**config.mk**
```make
export PLATFORM = ihp-sg13g2
export DESIGN_NAME = core_loader
export DESIGN_NICKNAME = d
export VERILOG_FILES = /design/src/rtl/core_loader_pkg.sv /design/src/rtl/core_loader_run_timer.sv /design/src/rtl/core_loader.sv
export SDC_FILE = /design/constraint.sdc
export NUM_CORES = 1
export LEC_CHECK = 0
export ABC_AREA = 1
export BUFFER_PORTS_ARGS = -buffer_cell sg13g2_buf_4
export CORE_MARGIN = 25
export CORE_UTILIZATION = 25
export CTS_CLUSTER_SIZE = 4
export DETAILED_ROUTE_END_ITERATION = 7
export PLACE_DENSITY = 0.53
export SKIP_CTS_REPAIR_TIMING = 1
export SYNTH_ARGS = -nofsm -noshare
export SYNTH_HDL_FRONTEND = slang
export SYNTH_SLANG_ARGS = --single-unit
```
**constraint.sdc**
```tcl
create_clock -name clk_i -period 7.1 [get_ports clk_i]
set_clock_uncertainty 0.1 [all_clocks]
set_input_delay 0.71 -clock clk_i [delete_from_list [all_inputs] [get_ports clk_i]]
set_output_delay 0.71 -clock clk_i [all_outputs]
set_load 0.1 [all_outputs]
```
**src/rtl/core_loader_pkg.sv**
```systemverilog
// Shared definitions for the core loader: command opcodes, opcode field position
// and the sequencer state encoding.
package core_loader_pkg;

  localparam int unsigned OP_MSB = 31;
  localparam int unsigned OP_LSB = 28;

  localparam logic [3:0] OP_NOP    = 4'd0;
  localparam logic [3:0] OP_LOAD_I = 4'd1;
  localparam logic [3:0] OP_LOAD_D = 4'd2;
  localparam logic [3:0] OP_RUN    = 4'd3;
  localparam logic [3:0] OP_STOP   = 4'd4;

  typedef enum logic [2:0] {
    StIdle,
    StGetAddr,
    StGetLen,
    StLoad,
    StGetBudget
  } state_e;

  function automatic logic [3:0] get_opcode(input logic [31:0] word);
    return word[OP_MSB:OP_LSB];
  endfunction

endpackage

```
**src/rtl/core_loader_run_timer.sv**
```systemverilog
// Run controller for the core: owns core_run, the cycle counter, the optional
// cycle budget and the expiry pulse.
module run_timer #(
  parameter int unsigned CYC_W = 32
) (
  input  logic             clk_i,
  input  logic             rst_ni,
  input  logic             start_i,
  input  logic             stop_i,
  input  logic [CYC_W-1:0] budget_i,
  output logic             core_run_o,
  output logic [CYC_W-1:0] cycles_o,
  output logic             done_o
);

  logic             run_q, run_d;
  logic [CYC_W-1:0] cycles_q, cycles_d;
  logic [CYC_W-1:0] budget_q, budget_d;
  logic             done_q, done_d;
  logic [CYC_W-1:0] cycles_inc;
  logic             expire;

  assign cycles_inc = cycles_q + CYC_W'(1);
  // A zero budget means run until an explicit stop.
  assign expire = run_q && (budget_q != '0) && (cycles_inc == budget_q);

  always_comb begin
    run_d    = run_q;
    cycles_d = cycles_q;
    budget_d = budget_q;
    done_d   = 1'b0;
    if (run_q) begin
      cycles_d = cycles_inc;
    end
    if (start_i) begin
      run_d    = 1'b1;
      cycles_d = '0;
      budget_d = budget_i;
    end else if (stop_i || expire) begin
      run_d  = 1'b0;
      done_d = expire;
    end
  end

  always_ff @(posedge clk_i or negedge rst_ni) begin
    if (!rst_ni) begin
      run_q    <= 1'b0;
      cycles_q <= '0;
      budget_q <= '0;
      done_q   <= 1'b0;
    end else begin
      run_q    <= run_d;
      cycles_q <= cycles_d;
      budget_q <= budget_d;
      done_q   <= done_d;
    end
  end

  assign core_run_o = run_q;
  assign cycles_o   = cycles_q;
  assign done_o     = done_q;

endmodule

```
**src/rtl/core_loader.sv**
```systemverilog
// Host-side sequencer: decodes a 32-bit command/data word stream, writes program
// and data images into the core memories and controls the core's run/reset.
module core_loader
  import core_loader_pkg::*;
#(
  parameter int unsigned CYC_W     = 32,
  parameter int unsigned ADDR_STEP = 4
) (
  input  logic             clk_i,
  input  logic             rst_ni,
  input  logic             s_valid_i,
  output logic             s_ready_o,
  input  logic [31:0]      s_data_i,
  output logic             core_reset_o,
  output logic             core_run_o,
  output logic [31:0]      insn_addr_o,
  output logic [31:0]      insn_din_o,
  output logic             insn_we_o,
  output logic [31:0]      data_addr_o,
  output logic [31:0]      data_din_o,
  output logic             data_we_o,
  output logic [CYC_W-1:0] cycles_o,
  output logic             done_o,
  output logic             err_o
);

  state_e      state_q, state_d;
  logic        accept;
  logic [3:0]  opcode;
  logic        is_load_op;

  logic        target_d_q;
  logic [31:0] addr_q;
  logic [31:0] remain_q;
  logic        err_q;
  logic [31:0] insn_addr_q, insn_din_q, data_addr_q, data_din_q;

  logic        latch_target, latch_addr, latch_len, wr_en, set_err;
  logic        timer_start, timer_stop;

  assign s_ready_o  = rst_ni;
  assign accept     = s_valid_i & s_ready_o;
  assign opcode     = get_opcode(s_data_i);
  assign is_load_op = (opcode == OP_LOAD_I) || (opcode == OP_LOAD_D);

  always_ff @(posedge clk_i or negedge rst_ni) begin
    if (!rst_ni) begin
      state_q <= StIdle;
    end else begin
      state_q <= state_d;
    end
  end

  always_comb begin
    state_d = state_q;
    unique case (state_q)
      StIdle: begin
        if (accept && is_load_op) begin
          state_d = StGetAddr;
        end else if (accept && (opcode == OP_RUN)) begin
          state_d = StGetBudget;
        end
      end
      StGetAddr: if (accept) state_d = StGetLen;
      StGetLen:  if (accept) state_d = (s_data_i == 32'd0) ? StIdle : StLoad;
      StLoad:    if (accept && (remain_q == 32'd1)) state_d = StIdle;
      StGetBudget: if (accept) state_d = StIdle;
      default: state_d = StIdle;
    endcase
  end

  always_comb begin
    latch_target = 1'b0;
    latch_addr   = 1'b0;
    latch_len    = 1'b0;
    wr_en        = 1'b0;
    set_err      = 1'b0;
    timer_start  = 1'b0;
    timer_stop   = 1'b0;
    unique case (state_q)
      StIdle: begin
        if (accept) begin
          case (opcode)
            OP_LOAD_I, OP_LOAD_D: begin
              latch_target = 1'b1;
              // Never write memories under a running core.
              timer_stop   = 1'b1;
            end
            OP_STOP: timer_stop = 1'b1;
            OP_RUN, OP_NOP: ;
            default: set_err = 1'b1;
          endcase
        end
      end
      StGetAddr:   latch_addr  = accept;
      StGetLen:    latch_len   = accept;
      StLoad:      wr_en       = accept;
      StGetBudget: timer_start = accept;
      default: ;
    endcase
  end

  assign insn_we_o = wr_en & ~target_d_q;
  assign data_we_o = wr_en & target_d_q;

  always_ff @(posedge clk_i or negedge rst_ni) begin
    if (!rst_ni) begin
      target_d_q  <= 1'b0;
      addr_q      <= '0;
      remain_q    <= '0;
      err_q       <= 1'b0;
      insn_addr_q <= '0;
      insn_din_q  <= '0;
      data_addr_q <= '0;
      data_din_q  <= '0;
    end else begin
      if (latch_target) target_d_q <= (opcode == OP_LOAD_D);
      if (latch_addr)   addr_q     <= s_data_i;
      if (latch_len)    remain_q   <= s_data_i;
      if (wr_en) begin
        addr_q   <= addr_q + 32'(ADDR_STEP);
        remain_q <= remain_q - 32'd1;
      end
      if (set_err) err_q <= 1'b1;
      if (insn_we_o) begin
        insn_addr_q <= addr_q;
        insn_din_q  <= s_data_i;
      end
      if (data_we_o) begin
        data_addr_q <= addr_q;
        data_din_q  <= s_data_i;
      end
    end
  end

  // Write ports show the live write while strobing, else the last one issued.
  assign insn_addr_o = insn_we_o ? addr_q   : insn_addr_q;
  assign insn_din_o  = insn_we_o ? s_data_i : insn_din_q;
  assign data_addr_o = data_we_o ? addr_q   : data_addr_q;
  assign data_din_o  = data_we_o ? s_data_i : data_din_q;
  assign err_o       = err_q;

  run_timer #(
    .CYC_W(CYC_W)
  ) u_run_timer (
    .clk_i      (clk_i),
    .rst_ni     (rst_ni),
    .start_i    (timer_start),
    .stop_i     (timer_stop),
    .budget_i   (s_data_i[CYC_W-1:0]),
    .core_run_o (core_run_o),
    .cycles_o   (cycles_o),
    .done_o     (done_o)
  );

  assign core_reset_o = (state_q != StIdle) || !core_run_o;

endmodule
```
Yosys cells after proc, flatten, opt, wreduce, memory -nomap -nowiden

Cells that the tools add are included.

$add $sub $neg: 3
Multipliers: 0
Div/mod/pow operators: 0
Order comparisons: 0
Equal/unequal tests: 15
Shift operators: 0
Mux-type cells: 35
Bitwise logic cells: 4
Reduce and logical (&&, ||, !) cells: 22

Operator list:

| cell                                                  | number |
|---|---|
| 2-to-1 mux 32 bit                                     | 10 |
| adder 32 x 1 -> 32 bit (second input constant)        | 1 |
| adder 32 x 3 -> 32 bit (second input constant)        | 1 |
| equality test 32 x 1 -> 1 bit (second input constant) | 1 |
| equality test 32 bit                                  | 1 |
| zero test 32 bit                                      | 1 |
| nonzero test 32 bit                                   | 1 |
| subtractor 32 x 1 -> 32 bit (second input constant)   | 1 |
| 2-to-1 mux 3 bit                                      | 6 |
| 2-to-1 mux 1 bit                                      | 17 |
| one-hot mux 3 bit (5 select lines)                    | 1 |
| equality test 4 x 2 -> 1 bit (second input constant)  | 2 |
| != test 2 bit (second input constant)                 | 4 |
| nonzero test 2 bit                                    | 4 |
| equality test 3 x 2 -> 1 bit (second input constant)  | 2 |
| logical AND 1 bit                                     | 5 |
| AND reduction 5 bit                                   | 1 |
| OR reduction 5 bit                                    | 1 |
| equality test 4 x 1 -> 1 bit (second input constant)  | 1 |
| equality test 4 x 3 -> 1 bit (second input constant)  | 1 |
| zero test 4 bit                                       | 1 |
| AND 1 bit                                             | 3 |
| equality test 3 x 1 -> 1 bit (second input constant)  | 1 |
| equality test 3 bit (second input constant)           | 1 |
| 9 further kinds                                       | 11 |

Register bits: 263
Latch bits: 0
RAM bits: 0
Bits in read-only memories: 0
Input port bits: 35
Output and inout port bits: 167
Memories kept: 0

Depth between registers and ports, before layout

Gate-level depths: netlist (run 1).

Depth in word-level cells: 8
Gate-level depth with buffers: 24
Mapped depth without buffers: 23

Cells and area by module

From an unflattened synthesis (run 1), not the netlist that was laid out.

Cell total of the unflattened synthesis: 1514
Area, all modules: 23322.3 µm²

By module, submodules not included:

| module      | times used | cells each | area each (µm²) | sequential area each (µm²) |
|---|---|---|---|---|
| core_loader | 1          | 1025       | 16574.5         | 9650.8 |
| run_timer   | 1          | 489        | 6747.8          | 3233.3 |

Worst setup path before layout (run 1)

No wires, ideal clock.

Path type: input-to-output
Start point: input port rst_ni
End point: output port data_addr_o[22]
Arrival: 2.653 ns
Required time: 6.290 ns
Slack: 3.637 ns
Stages: 10
Path buffers: 3
Cell sequence: nand2_1 -> nor3_1 -> inv_1 -> nor2_1 -> buf_1 -> inv_1 -> nor2_1 -> buf_1 -> buf_1 -> a21oi_1

Cells in the longest elaborated chain, start to end: 4

Ends and longest elaborated chain:

| what              | RTL line           | source |
|---|---|---|
| from (decl)       | core_loader.sv:10  | `input logic rst_ni,` |
| AND 1 bit         | core_loader.sv:42  | `assign accept = s_valid_i & s_ready_o;` |
| 2-to-1 mux 1 bit  | core_loader.sv:80  | `unique case (state_q)` |
| AND 1 bit         | core_loader.sv:104 | `assign data_we_o = wr_en & target_d_q;` |
| net data_we_o     | core_loader.sv:21  | `output logic data_we_o,` |
| 2-to-1 mux 32 bit | n/a                |  |
| to (decl)         | core_loader.sv:19  | `output logic [31:0] data_addr_o,` |

The timed path passes the listed nets, and every way through them passes these cells.

Final worst setup path (run 1)

Start point: input port rst_ni
End point: output port insn_din_o[5]

Cells in the longest elaborated chain, start to end: 4

Ends and longest elaborated chain:

| what              | RTL line           | source |
|---|---|---|
| AND 1 bit         | core_loader.sv:42  |  |
| 2-to-1 mux 1 bit  | core_loader.sv:80  |  |
| AND 1 bit         | core_loader.sv:103 | `assign insn_we_o = wr_en & ~target_d_q;` |
| 2-to-1 mux 32 bit | n/a                |  |
| to (decl)         | core_loader.sv:17  | `output logic [31:0] insn_din_o,` |

Every way passes these cells.

==> flow_results.org, run 1 <==
** Yosys
- Sequential area share after synthesis :: 0.561
- In this run the mean area of a mapped cell was 15.2 um^2.
- Complex-gate fraction of the synthesized area :: 0.142
- Of the total synthesized cell area, the portion taken by XOR and XNOR cells is 0.0114.
- Synthesized cell area :: 0.0230 mm^2
- After synthesis, the largest family of logic cells by area is simple AND/OR/NAND/NOR gates.
- After technology mapping, the gate count stands at 1508.
- Share of the synthesized area in the top cell type :: 0.561
- The biggest area contributor in the post-synthesis netlist is sg13g2_dfrbpq_1.
- Distinct cells, synth :: 28
- Main area contributors after synthesis :: sg13g2_dfrbpq_1, sg13g2_nor2_1, sg13g2_a21oi_1
- Number of storage elements in the synthesis netlist :: 263
- Number of nets produced by synthesis :: 1543
- Multiplexer share of the synthesized area :: 0
- Number of warning messages in the yosys log :: 1
- Simple-gate portion of the synthesized area :: 0.218

** Routing
- Remaining number of nets flagged by the antenna check after routing :: 0
- Wire length on Metal3 :: 34400 um
- After detailed routing, the wire length on Metal2 is 25200 um.
- After detailed routing, the average wire length per cell comes to 32.2 um.
- Vias per cell :: 5.97
- WL Metal4 :: 504 um
- DRC violations left :: 0
- Detailed-route wire length :: 60200 um
- The first detailed-routing pass took 5 iterations.
- Initial drt markers :: 454
- Number of vias in the routed layout :: 11.2k

** Worst setup path
- Critical Path Sink Type :: output pin
- The critical path is of the input port to output pin type.
- Critical path startpoint category :: input port
- Required time reported for the critical path endpoint :: 6.29 ns
- The worst register-to-register path has a depth of 18.
- Crit-path max FO :: 8
- STA puts the critical path data arrival time at 3.55 ns.

** Pwr
- Peak ir drop on the vdd network :: 8160 uV
- Power spread over the standard cell area amounts to 278 mW/mm^2.
- Leakage power figure :: 3950 nW
- Overall power consumption after layout is estimated at 8.54 mW.

** Place
- Summed over all nets, the half-perimeter wirelength after detailed placement is 47900 um.
- Number of buffers added on ports :: 201
- At the end of routability-driven placement, the weighted congestion stood at 0.537.

** Floorplanning
- Floorplan Core Area :: 0.0903 mm^2
- Initial cell density of the core :: 0.255
- The die is 353 um wide.
- For this floorplan the total number of well-tap instances is 0.
- The floorplan step defined a die boundary enclosing 0.125 mm^2.
- The floorplan step set the die height to 353 um.
- Pin placement for this block handled 202 I/O pins.
- Rows :: 79

** Layout
- The repair_antennas step left the layout with diodes totalling 0.
- Number of filler instances in the final layout :: 5808
- Of the cells placed in the final design, the portion with a size suffix greater than 1 is 0.172.
- P&R area growth vs syn :: 33.7%
- Utilization of the core after routing :: 0.340
- Total number of nets in the final design :: 1892

** Min path
- HP Class :: flop to flop
- Worst hold path stage count :: 2

** STA
- Transition time at the pin with the least slew margin :: 0.625 ns
- Of the available clock period, the critical path in the final layout requires 0.613.
- Maximum clock rate :: 230 MHz
- Summed over all failing endpoints, the final setup total negative slack is 0 ns.
- Setup repair after global routing left no endpoint under its margin.
- Setup violations remaining at the end of the flow were counted as 0.
- Max-Slew Margin vs Limit :: 0.751
- The max-slew violation total from the final report came to 0.
- The final hold violation count is 0.
- Final period demand of the worst path :: 4.36 ns
- The number of max-fanout violations in the final report was 1.

** Clocking
- Clk sinks :: 263
- Clock-pin slew of the registers on the worst-case setup and hold paths :: 0.02 ns
- The tree is rooted in a sg13g2_buf_16.
- Clock latency at the later pin of the worst-skew pair :: 0.32 ns
- Clock tree from TritonCTS :: done
- Clock buffers created by TritonCTS :: 83
- H-tree levels :: 4
- Buffers from clock root to sink, at most :: 3

** GRT
- The number of antenna violations at the first check in global routing is 0.
- Vias in the first global route :: 11.7k
- Global routing finished with a remaining overflow of 0.
- GRT Util Overall :: 0.0623
- The first global-routing pass estimated 88500 um of wire.
- Pin count of the biggest net entering global routing :: 17

** Outcome
- The final reports fail on fanout limit.
- The flow ran to the end, but the final reports show violations.

** Job
- Number of max-cap violations :: 0
==> worst max-delay path, cell delays in order <==
cell,delay (ns)
sg13g2_buf_4,0.10
sg13g2_nand2_1,0.22
sg13g2_nor3_1,0.23
sg13g2_inv_1,0.19
sg13g2_nor2_1,0.24
sg13g2_inv_1,0.10
sg13g2_nor2_1,0.28
sg13g2_buf_1,0.29
sg13g2_buf_1,0.24
sg13g2_buf_1,0.20
sg13g2_buf_1,0.18
sg13g2_buf_1,0.18
sg13g2_nor2_1,0.07
sg13g2_a21oi_1,0.10
sg13g2_buf_4,0.20
==> cell families (layout without fill, tap and decap cells) <==
| group | Yosys count | after routing |
|---|---|---|
| xor+xnor | 18 | 18 |
| flops | 263 | 263 |
| simple gates | 628 | 628 |
| compound gates | 345 | 345 |
| buf+inv | 254 | 616 |
==> area by class of cell <==
type | instances | area (um^2) | share of cell area
Sequential cell | 263 | 12900 | 0.419
Multi-Input combinational cell | 991 | 8540 | 0.278
Clock buffer | 97 | 4400 | 0.143
Timing Repair Buffer | 340 | 3930 | 0.128
Inverter | 178 | 973 | 0.0316
Clock inverter | 1 | 5.44 | 0.000177
==> state kept, by name, summed over array words and instances, names as in the netlist, 32 cells and up <==
register / flops
data_din_q: 32
data_addr_q: 32
u_run_timer.cycles_o: 32
u_run_timer.budget_q: 32
insn_din_q: 32
insn_addr_q: 32
addr_q: 32
remain_q: 32
==> report_power, final <==
group | switching (mW) | internal [mW]
Combinational | 2.14 | 0.716
Clock | 0.683 | 1.97
Sequential | 0.178 | 2.84
==> synth_stat cells, drive strengths merged <==
cell type / instances
nand4: 28
or2: 2
nand3: 68
buf: 76
a21oi: 185
xnor2: 14
inv: 178
nand2b: 11
o21ai: 98
nor3: 28
a21o: 6
and3: 2
nand2: 220
and2: 2
nor4: 6
dfrbpq: 263
nand3b: 3
a22oi: 56
xor2: 4
nor2b: 5
nor2: 253
==> cells in the final DEF, fill, tap and decap left out <==
| master | n |
|---|---|
| sg13g2_a21oi_1 | 184 |
| sg13g2_and2_1 | 2 |
| sg13g2_a21o_1 | 6 |
| sg13g2_nand2_2 | 9 |
| sg13g2_nand4_1 | 28 |
| sg13g2_xnor2_1 | 14 |
| sg13g2_and3_1 | 2 |
| sg13g2_nand3b_1 | 3 |
| sg13g2_dfrbpq_1 | 263 |
| sg13g2_nor2b_1 | 5 |
| sg13g2_nand2_1 | 211 |
| sg13g2_nor2_2 | 5 |
| sg13g2_buf_4 | 201 |
| sg13g2_inv_1 | 177 |
| sg13g2_buf_1 | 139 |
| sg13g2_a21oi_2 | 1 |
| sg13g2_xor2_1 | 4 |
| sg13g2_nand2b_1 | 11 |
| sg13g2_nor3_2 | 7 |
| sg13g2_nor3_1 | 21 |
| sg13g2_o21ai_1 | 98 |
| sg13g2_or2_1 | 2 |
| sg13g2_buf_16 | 97 |
| sg13g2_nor2_1 | 248 |
| sg13g2_nand3_1 | 68 |
| sg13g2_inv_2 | 2 |
| sg13g2_nor4_1 | 6 |
| sg13g2_a22oi_1 | 56 |
==> routing by layer <==
| metal | vias up | GRT usage | part of all wire |
|---|---|---|---|
| Metal4 | 0 | 0.0000667 | 0.0084 |
| Metal1 | 5891 | - | - |
| Metal2 | 5152 | 0.118 | 0.42 |
| Metal3 | 112 | 0.129 | 0.57 |
| Metal5 | - | 0 | 0 |
==> final timing paths <==
kind / to / slack (ns) / from
hold reg to reg: addr_q[1]$_DFFE_PN0P_ / 0.19 / addr_q[1]$_DFFE_PN0P_
setup reg to reg: u_run_timer.done_o$_DFF_PN0_ / 3.87 / u_run_timer.cycles_o[0]$_DFFE_PN0P_
setup / recovery: insn_din_o[5] / 2.74 / rst_ni
min in group asynchronous: insn_addr_q[31]$_DFF_PN0_ / 0.50 / rst_ni
hold / removal: addr_q[1]$_DFFE_PN0P_ / 0.19 / addr_q[1]$_DFFE_PN0P_
max in group asynchronous: insn_addr_q[9]$_DFF_PN0_ / 4.85 / rst_ni
==> through the flow <==
| stage | area (um^2) | hold WS (ns) | setup WS [ns] | instances |
|---|---|---|---|---|
| after floorplan | 23000 | 0.165 | 3.64 | 1508 |
| after global routing | 30700 | 0.202 | 2.33 | 1870 |
| final | 30700 | 0.187 | 2.74 | 1870 |
| after global placement | 26300 | 0.177 | 2.74 | 1772 |
| after CTS | 30700 | 0.190 | 2.62 | 1870 |
| after detailed placement | 26300 | 0.183 | 2.64 | 1772 |
Power figures use the tool's default switching activity.
==> inputs of run 2 (changes only) <==
Clock period 7.1 ns to 4.1 ns, I/O delays scaled along.
==> run 2 against run 1 <==
The run still ends with fanout limit unresolved. Total power is 73% higher. Die area unchanged. Routed wire length decreased by 1.6%. Clock power is 73% higher. Worst hold slack lost 0.00056 ns. Flip-flop and latch count is the same. Sequential power rose by 73%. First-iteration DRC count grew 9.9%. Highest routed layer unchanged. Setup slack lost 2.1 ns.
==> flow_results.org, run 2 (same netlist as run 1, synthesis figures left out) <==
** Outcome
- The flow ran to the end, but the final reports show violations.
- The final reports fail on fanout limit.

** STA
- Setup repair after global routing missed its margin :: no
- Of the available clock period, the critical path in the final layout requires 0.834.
- The number of max-fanout violations in the final report was 1 (unchanged).
- Hold violation count in the final report :: 0 (unchanged)
- The total negative slack for setup checks came to 0 ns (unchanged).
- Transition time at the pin with the least slew margin :: 0.714 ns (+0.0888 ns)
- For the finished layout, the period the worst path requires is 3.42 ns.
- The final critical-path setup slack was 0.679 ns (-2.06 ns).
- Setup Viol. Count Final :: 0 (unchanged)
- Max-slew violation count :: 0 (unchanged)
- Maximum clock rate :: 292 MHz
- The worst slew margin relative to its limit came to 0.715 (-0.0354).

** Place
- The detailed placement HPWL is 47200 um (-1.5%).
- Worst slack at placement :: 0.599 ns (-2.04 ns)
- The number of buffers inserted by port buffering is 201 (unchanged).
- The placer's final routability congestion estimate is 0.540 (+0.47%).
- The instance count after placement with tap cells included was 1777 (+0.28%).

** GRT
- The via count of the first global-routing pass was 11.7k (-0.46%).
- The all-layer global routing usage came to 0.0619 (-0.000439).
- Global-route Metal4 utilization :: 0.0000334 (-0.0000334)
- The Metal2 global-route usage was 0.115 (-0.00314).
- The maximum number of pins on one net before global-route repair is 17 (unchanged).
- Overflow after GRT :: 0 (unchanged)
- Global-route wire length before repair :: 88200 um (-0.30%)
- The global routing stage identified its most utilized layer as Metal3.
- Number of antenna violations at the first check in global routing :: 0 (unchanged)
- The Metal3 track utilization from global routing was 0.130 (+0.000961).

** Pwr
- The post-route total power is 14.8 mW (+73%).
- The net switching power was 5.19 mW (+73%).
- Power density of the placed cells :: 480 mW/mm^2 (+73%)
- The maximum vdd drop came to 5880 uV (-28%).
- Share of power burned in combinational logic :: 0.335 (about the same)
- The switching part of the total was 0.351 (-0.000837).
- The power share of the clock group was 0.311 (about the same).
- Internal power :: 9.58 mW (+73%)
- Flop pwr share :: 0.353 (about the same)
- The leakage power was 3950 nW (about the same).

** Floorplanning
- Die area :: 0.125 mm^2 (unchanged)
- The well-tap cell count is 0 (unchanged).
- Num ports :: 202 (unchanged)
- Floorplan Core Area :: 0.0903 mm^2 (unchanged)
- The row count is 79 (unchanged).
- Floorplan die width :: 353 um (unchanged)
- The die height came to 353 um (unchanged).
- Initial cell density of the core :: 0.255 (unchanged)

** Layout
- Leading cell type in the layout, fill and taps excluded :: sg13g2_dfrbpq_1
- In the layout the commonest cells are sg13g2_dfrbpq_1, sg13g2_nor2_1, sg13g2_nand2_1.
- The filler-free cell count of the finished design was 1875 (+0.27%).
- Proportion of layout cells with a drive suffix above 1 :: 0.174 (+0.00167)
- The number of antenna cells inserted came to 0 (unchanged).
- Number of filler instances in the final layout :: 5797 (-0.19%)
- From synthesis to final layout, the design area changed by 33.9%.
- The end-of-flow core utilization is 0.341 (+0.000704).
- Total number of nets in the final design :: 1897 (+0.26%)
- Area taken by flip-flops and latches :: 0.0129 mm^2 (unchanged)
- The total area of multi-input combinational cells was 0.00854 mm^2 (unchanged).

** Worst setup path
- The worst setup path is of the input port to output pin kind.
- Ordered list of cells on the worst path :: buf_4, nand2_1, nor3_1, inv_1, nor2_1, inv_1, nor2_1, buf_1, buf_1, buf_1, nor2_1, a21oi_1, buf_4
- Critical Path Sink Type :: output pin
- Largest incremental delay on the critical path :: 0.56 ns (+0.27 ns)
- Cell with the largest stage delay on the worst path :: sg13g2_nor2_1
- The logic depth of the worst path, buffers included came to 13 (-2).
- Kind of cell with the highest combined delay on the critical path :: simple AND/OR/NAND/NOR gates
- The data arrival time at the worst-slack endpoint came to 2.91 ns (-0.64 ns).
- STA classifies the critical path startpoint as an input port.
- Reg-to-reg endpoint :: u_run_timer.done_o$_DFF_PN0_
- The worst register-to-register path begins at u_run_timer.cycles_o[0]$_DFFE_PN0P_.
- The cell count of the worst reg-to-reg path was 18 (unchanged).
- The largest driver fanout on the critical path came to 8 (unchanged).
- Buffers and inverters on the worst path :: 7 (-2)
- The critical path required time was 3.59 ns (-2.70 ns).
- Register-to-register path setup slack :: 0.89 ns (-2.98 ns)

** Clocking
- TritonCTS built the clock tree.
- Clock-pin slew of the registers on the worst-case setup and hold paths :: 0.02 ns (about the same)
- Clk sinks :: 263 (unchanged)
- Clock latency at the later pin of the worst-skew pair :: 0.32 ns (about the same)
- In this run the clock root is driven by a sg13g2_buf_16.
- The total clock buffers created by CTS came to 83 (unchanged).
- The worst-case clock buffer depth came to 3 (unchanged).
- H-tree levels :: 4 (unchanged)

** Routing
- Vias per cell :: 5.89 (-1.2%)
- The number of nets with antenna violations after routing is 0 (unchanged).
- Number of vias in the routed layout :: 11.1k (-0.91%)
- Initial drt markers :: 499 (+9.9%)
- The remaining design rule violation count was 0 (unchanged).
- The per-cell routed wire length is 31.6 um (-1.9%).
- The aggregate routed wire length is 59200 um (-1.6%).
- The length of the first detailed-routing pass in iterations came to 5 (unchanged).

** Min path
- The path class of the tightest hold or removal check is input port to async pin.

** Job
- Number of max-cap violations :: 0 (unchanged)
## run 2: power by group through the flow
stage                     sequential (mW)  combinational, mW  clock [mW]
after floorplan                      5.28               3.48           0
after global placement               5.24               4.94           0
after detailed placement             5.24               4.98           0
after CTS                            5.22               5.00        4.62
after global routing                 5.29               5.28        4.76
final                                5.22               4.95        4.60
## run 2: final cells by class
cell class,instances,share of cell area
clock buffers,97,0.143
inverters,178,0.0316
repair buffers,345,0.130
clock inverters,1,0.000177
multi-input cells,991,0.277
flip-flops and latches,263,0.418
## run 2: through the flow
| stage | instance area, um^2 | hold slack, ns |
|---|---|---|
| floorplan | 23000 | 0.165 |
| global placement | 26400 | 0.177 |
| detailed placement | 26400 | 0.181 |
| CTS | 30800 | 0.133 |
| global route | 30800 | 0.121 |
| finish | 30800 | 0.186 |
## run 2: how the worst max path moves through the flow
stage                                              startpoint                           end  slack (ns)
after floorplan           u_run_timer.cycles_o[0]$_DFFE_PN0P_  u_run_timer.done_o$_DFF_PN0_        1.22
after global placement                                 rst_ni               insn_addr_o[11]        0.72
after detailed placement                               rst_ni               insn_addr_o[11]        0.60
after CTS                                              rst_ni               insn_addr_o[11]        0.59
after global routing                                   rst_ni               insn_addr_o[12]        0.31
final                                                  rst_ni               insn_addr_o[11]        0.68
## run 2: layer usage
layer | wire length, um | part of all wire | vias up
Metal1 | - | - | 5904
Metal2 | 24500 | 0.41 | 5053
Metal3 | 34200 | 0.58 | 96
Metal4 | 478 | 0.0081 | 0
Metal5 | 0 | 0 | -
==> inputs of run 3 (changes only) <==
Settings changed: PLACE_DENSITY 0.53 to 0.54.
Clock period 4.1 ns to 2.98 ns, I/O delays scaled along.
==> run 3 against run 2 <==
The flow still finishes with violations (fanout limit). Setup slack worse by 0.47 ns. Global-route usage increased by 0.072 points. Non-clock buffer count up 34. Total power up 38%. Count of clock-buffer cells in the layout is the same.
==> flow_results.org, run 3 (same netlist as run 1, synthesis figures left out) <==
** Layout
- The library cell used most frequently in the layout, excluding fill and tap cells, is sg13g2_dfrbpq_1.
- In the layout the commonest cells are sg13g2_dfrbpq_1, sg13g2_nor2_1, sg13g2_nand2_1.
- P&R area growth vs syn :: 35.3%
- The net count of the finished layout came to 1931 (+1.8%).
- Count of inserted antenna diode cells :: 0 (unchanged)
- Proportion of layout cells with a drive suffix above 1 :: 0.179 (+0.00476)

** Clocking
- Root Buffer Master :: sg13g2_buf_16
- Clk sinks :: 263 (unchanged)
- H-tree levels :: 4 (unchanged)
- Clock buffers created by TritonCTS :: 83 (unchanged)
- TritonCTS built the clock tree.
- Clock-pin slew of the registers on the worst-case setup and hold paths :: 0.02 ns (about the same)
- The worst-skew pair later-pin latency came to 0.32 ns (about the same).
- Buffers from clock root to sink, at most :: 3 (unchanged)

** Floorplanning
- The top-level port count was 202 (unchanged).
- Overall die height :: 353 um (unchanged)
- The horizontal die dimension came to 353 um (unchanged).
- The placeable core region is 0.0903 mm^2 (unchanged).
- The well-tap cell count came to 0 (unchanged).
- The row count was 79 (unchanged).
- The floorplan die area was 0.125 mm^2 (unchanged).
- The initial core utilization is 0.255 (unchanged).

** Pwr
- Power density of the placed cells :: 654 mW/mm^2 (+36%)
- Leakage power figure :: 3950 nW (about the same)
- The post-route total power is 20.3 mW (+38%).
- The maximum vdd drop came to 11100 uV (+89%).

** STA
- The number of failing setup endpoints in the final timing report came to 0 (unchanged).
- Transition time at the pin with the least slew margin :: 0.371 ns (-0.342 ns)
- The final critical-path setup slack came to 0.212 ns (-0.467 ns).
- The number of max-fanout violations in the final report came to 1 (unchanged).
- The worst path needs 2.77 ns of the cycle, external delays included.
- For this run, the top clock speed supported by timing is 361 MHz.
- Max-slew violation count :: 0 (unchanged)
- Fraction of the cycle the final worst path needs :: 0.929
- The worst slew margin relative to its limit came to 0.852 (+0.136).
- Setup repair after global routing missed its margin :: yes
- Hold violation count in the final report :: 0 (unchanged)

** Place
- The detailed placement HPWL came to 47900 um (+1.5%).
- Final Wtd Congestion :: 0.541 (+0.17%)
- The worst slack at placement came to 0.119 ns (-0.481 ns).
- Number of buffers added on ports :: 201 (unchanged)

** Outcome
- The run finished, with violations left.
- The final reports fail on fanout limit.

** Routing
- Initial drt markers :: 524 (+5.0%)
- The aggregate routed wire length was 60400 um (+2.0%).
- The via count is 11.3k (+2.6%).
- The average via count per standard cell is 5.94 (+0.80%).
- The remaining design rule violation count is 0 (unchanged).
- The per-cell routed wire length is 31.6 um (+0.18%).
- Remaining number of nets flagged by the antenna check after routing :: 0 (unchanged)
- The length of the first detailed-routing pass in iterations is 5 (unchanged).

** Worst setup path
- The critical path goes through nand2_2, nor3_2, nand4_1, nor3_1, nand4_1, buf_2, nor3_2, nand4_1, nor3_2, nand3_1, nor2_1, nand3_1, buf_1, nand2_1, nand2_1, xnor2_1, nor2_1, nand3_1, nor2b_1, and2_1.
- Among all stages on the critical path, the largest delay is contributed by sg13g2_dfrbpq_1.
- CP arrival :: 2.87 ns (-0.04 ns)
- Largest incremental delay on the critical path :: 0.24 ns (-0.32 ns)
- The largest driver fanout on the critical path is 5 (-3).
- Critical path startpoint category :: flop
- The worst setup path is captured at a flop.
- Category of the critical setup timing path :: flop to flop
- The critical path required time is 3.09 ns (-0.50 ns).

** Min path
- HP Class :: input port to flop

** GRT
- The remaining global-route overflow is 0 (unchanged).
- Pin count of the biggest net entering global routing :: 17 (unchanged)
- GRT Util Overall :: 0.0626 (+0.000722)
- Global-route wire length before repair :: 89100 um (+1.0%)
- The number of antenna violations at the first check in global routing was 0 (unchanged).
- The via count of the first global-routing pass came to 11.9k (+1.7%).

** Job
- Number of max-cap violations :: 0 (unchanged)
==> run 3: changes by cell type in the layout (fill, tap and decap cells not counted), sizes merged <==
cell	delta
buf	+34
==> run 3: worst paths after layout <==
| kind | from | to | slack (ns) | depth (start not counted) |
|---|---|---|---|---|
| hold reg to reg | data_addr_q[10]$_DFF_PN0_ | data_addr_q[10]$_DFF_PN0_ | 0.20 | 2 |
| min in group asynchronous | rst_ni | data_addr_q[17]$_DFF_PN0_ | 0.30 | 2 |
| hold / removal | s_data_i[0] | remain_q[0]$_DFFE_PN0P_ | 0.07 | 3 |
| max in group asynchronous | rst_ni | insn_addr_q[2]$_DFF_PN0_ | 0.91 | 8 |
| setup reg to reg | u_run_timer.cycles_o[1]$_DFFE_PN0P_ | u_run_timer.done_o$_DFF_PN0_ | 0.21 | 20 |
| setup / recovery | u_run_timer.cycles_o[1]$_DFFE_PN0P_ | u_run_timer.done_o$_DFF_PN0_ | 0.21 | 20 |
==> run 3: worst max-delay path, delay by kind of cell (launching register included) <==
| family | cells | cell delay (ns) |
|---|---|---|
| xor gates and xnor gates | 1 | 0.11 |
| DFF | 1 | 0.24 |
| buffers and inverters | 2 | 0.25 |
| and+or+nand+nor | 17 | 1.96 |
==> run 3: through the flow <==
step	util	hold WS (ns)	instances	cell area (um^2)	setup TNS, ns
after floorplan	-	0.165	1508	23000	0
after global placement	0.293	0.181	1782	26400	0
after detailed placement	0.293	0.178	1782	26400	0
after CTS	0.342	0.0345	1880	30800	0
after global routing	0.344	0.0369	1909	31100	-0.113
final	0.344	0.0691	1909	31100	0
==> run 3: power by group <==
group / switching, mW / total [mW] / internal (mW)
combinational: 5.11 / 6.82 / 1.71
clock: 1.62 / 6.33 / 4.70
sequential: 0.429 / 7.19 / 6.76
total: 7.16 / 20.3 / 13.2
==> run 3: layout make-up <==
cell class,count,area (um^2)
multi-input combinational,991,8570
fill,5726,59200
clock buffer,97,4400
inverter,178,974
clock inverter,1,5.44
sequential,263,12900
timing repair buffer,379,4270
==> run 3: per-layer routing <==
layer / up-vias / wire (um) / global-route usage
Metal1: 5971 / - / -
Metal4: 2 / 792 / 0.000300
Metal2: 5216 / 25000 / 0.118
Metal5: - / 103 / 0
Metal3: 155 / 34500 / 0.130
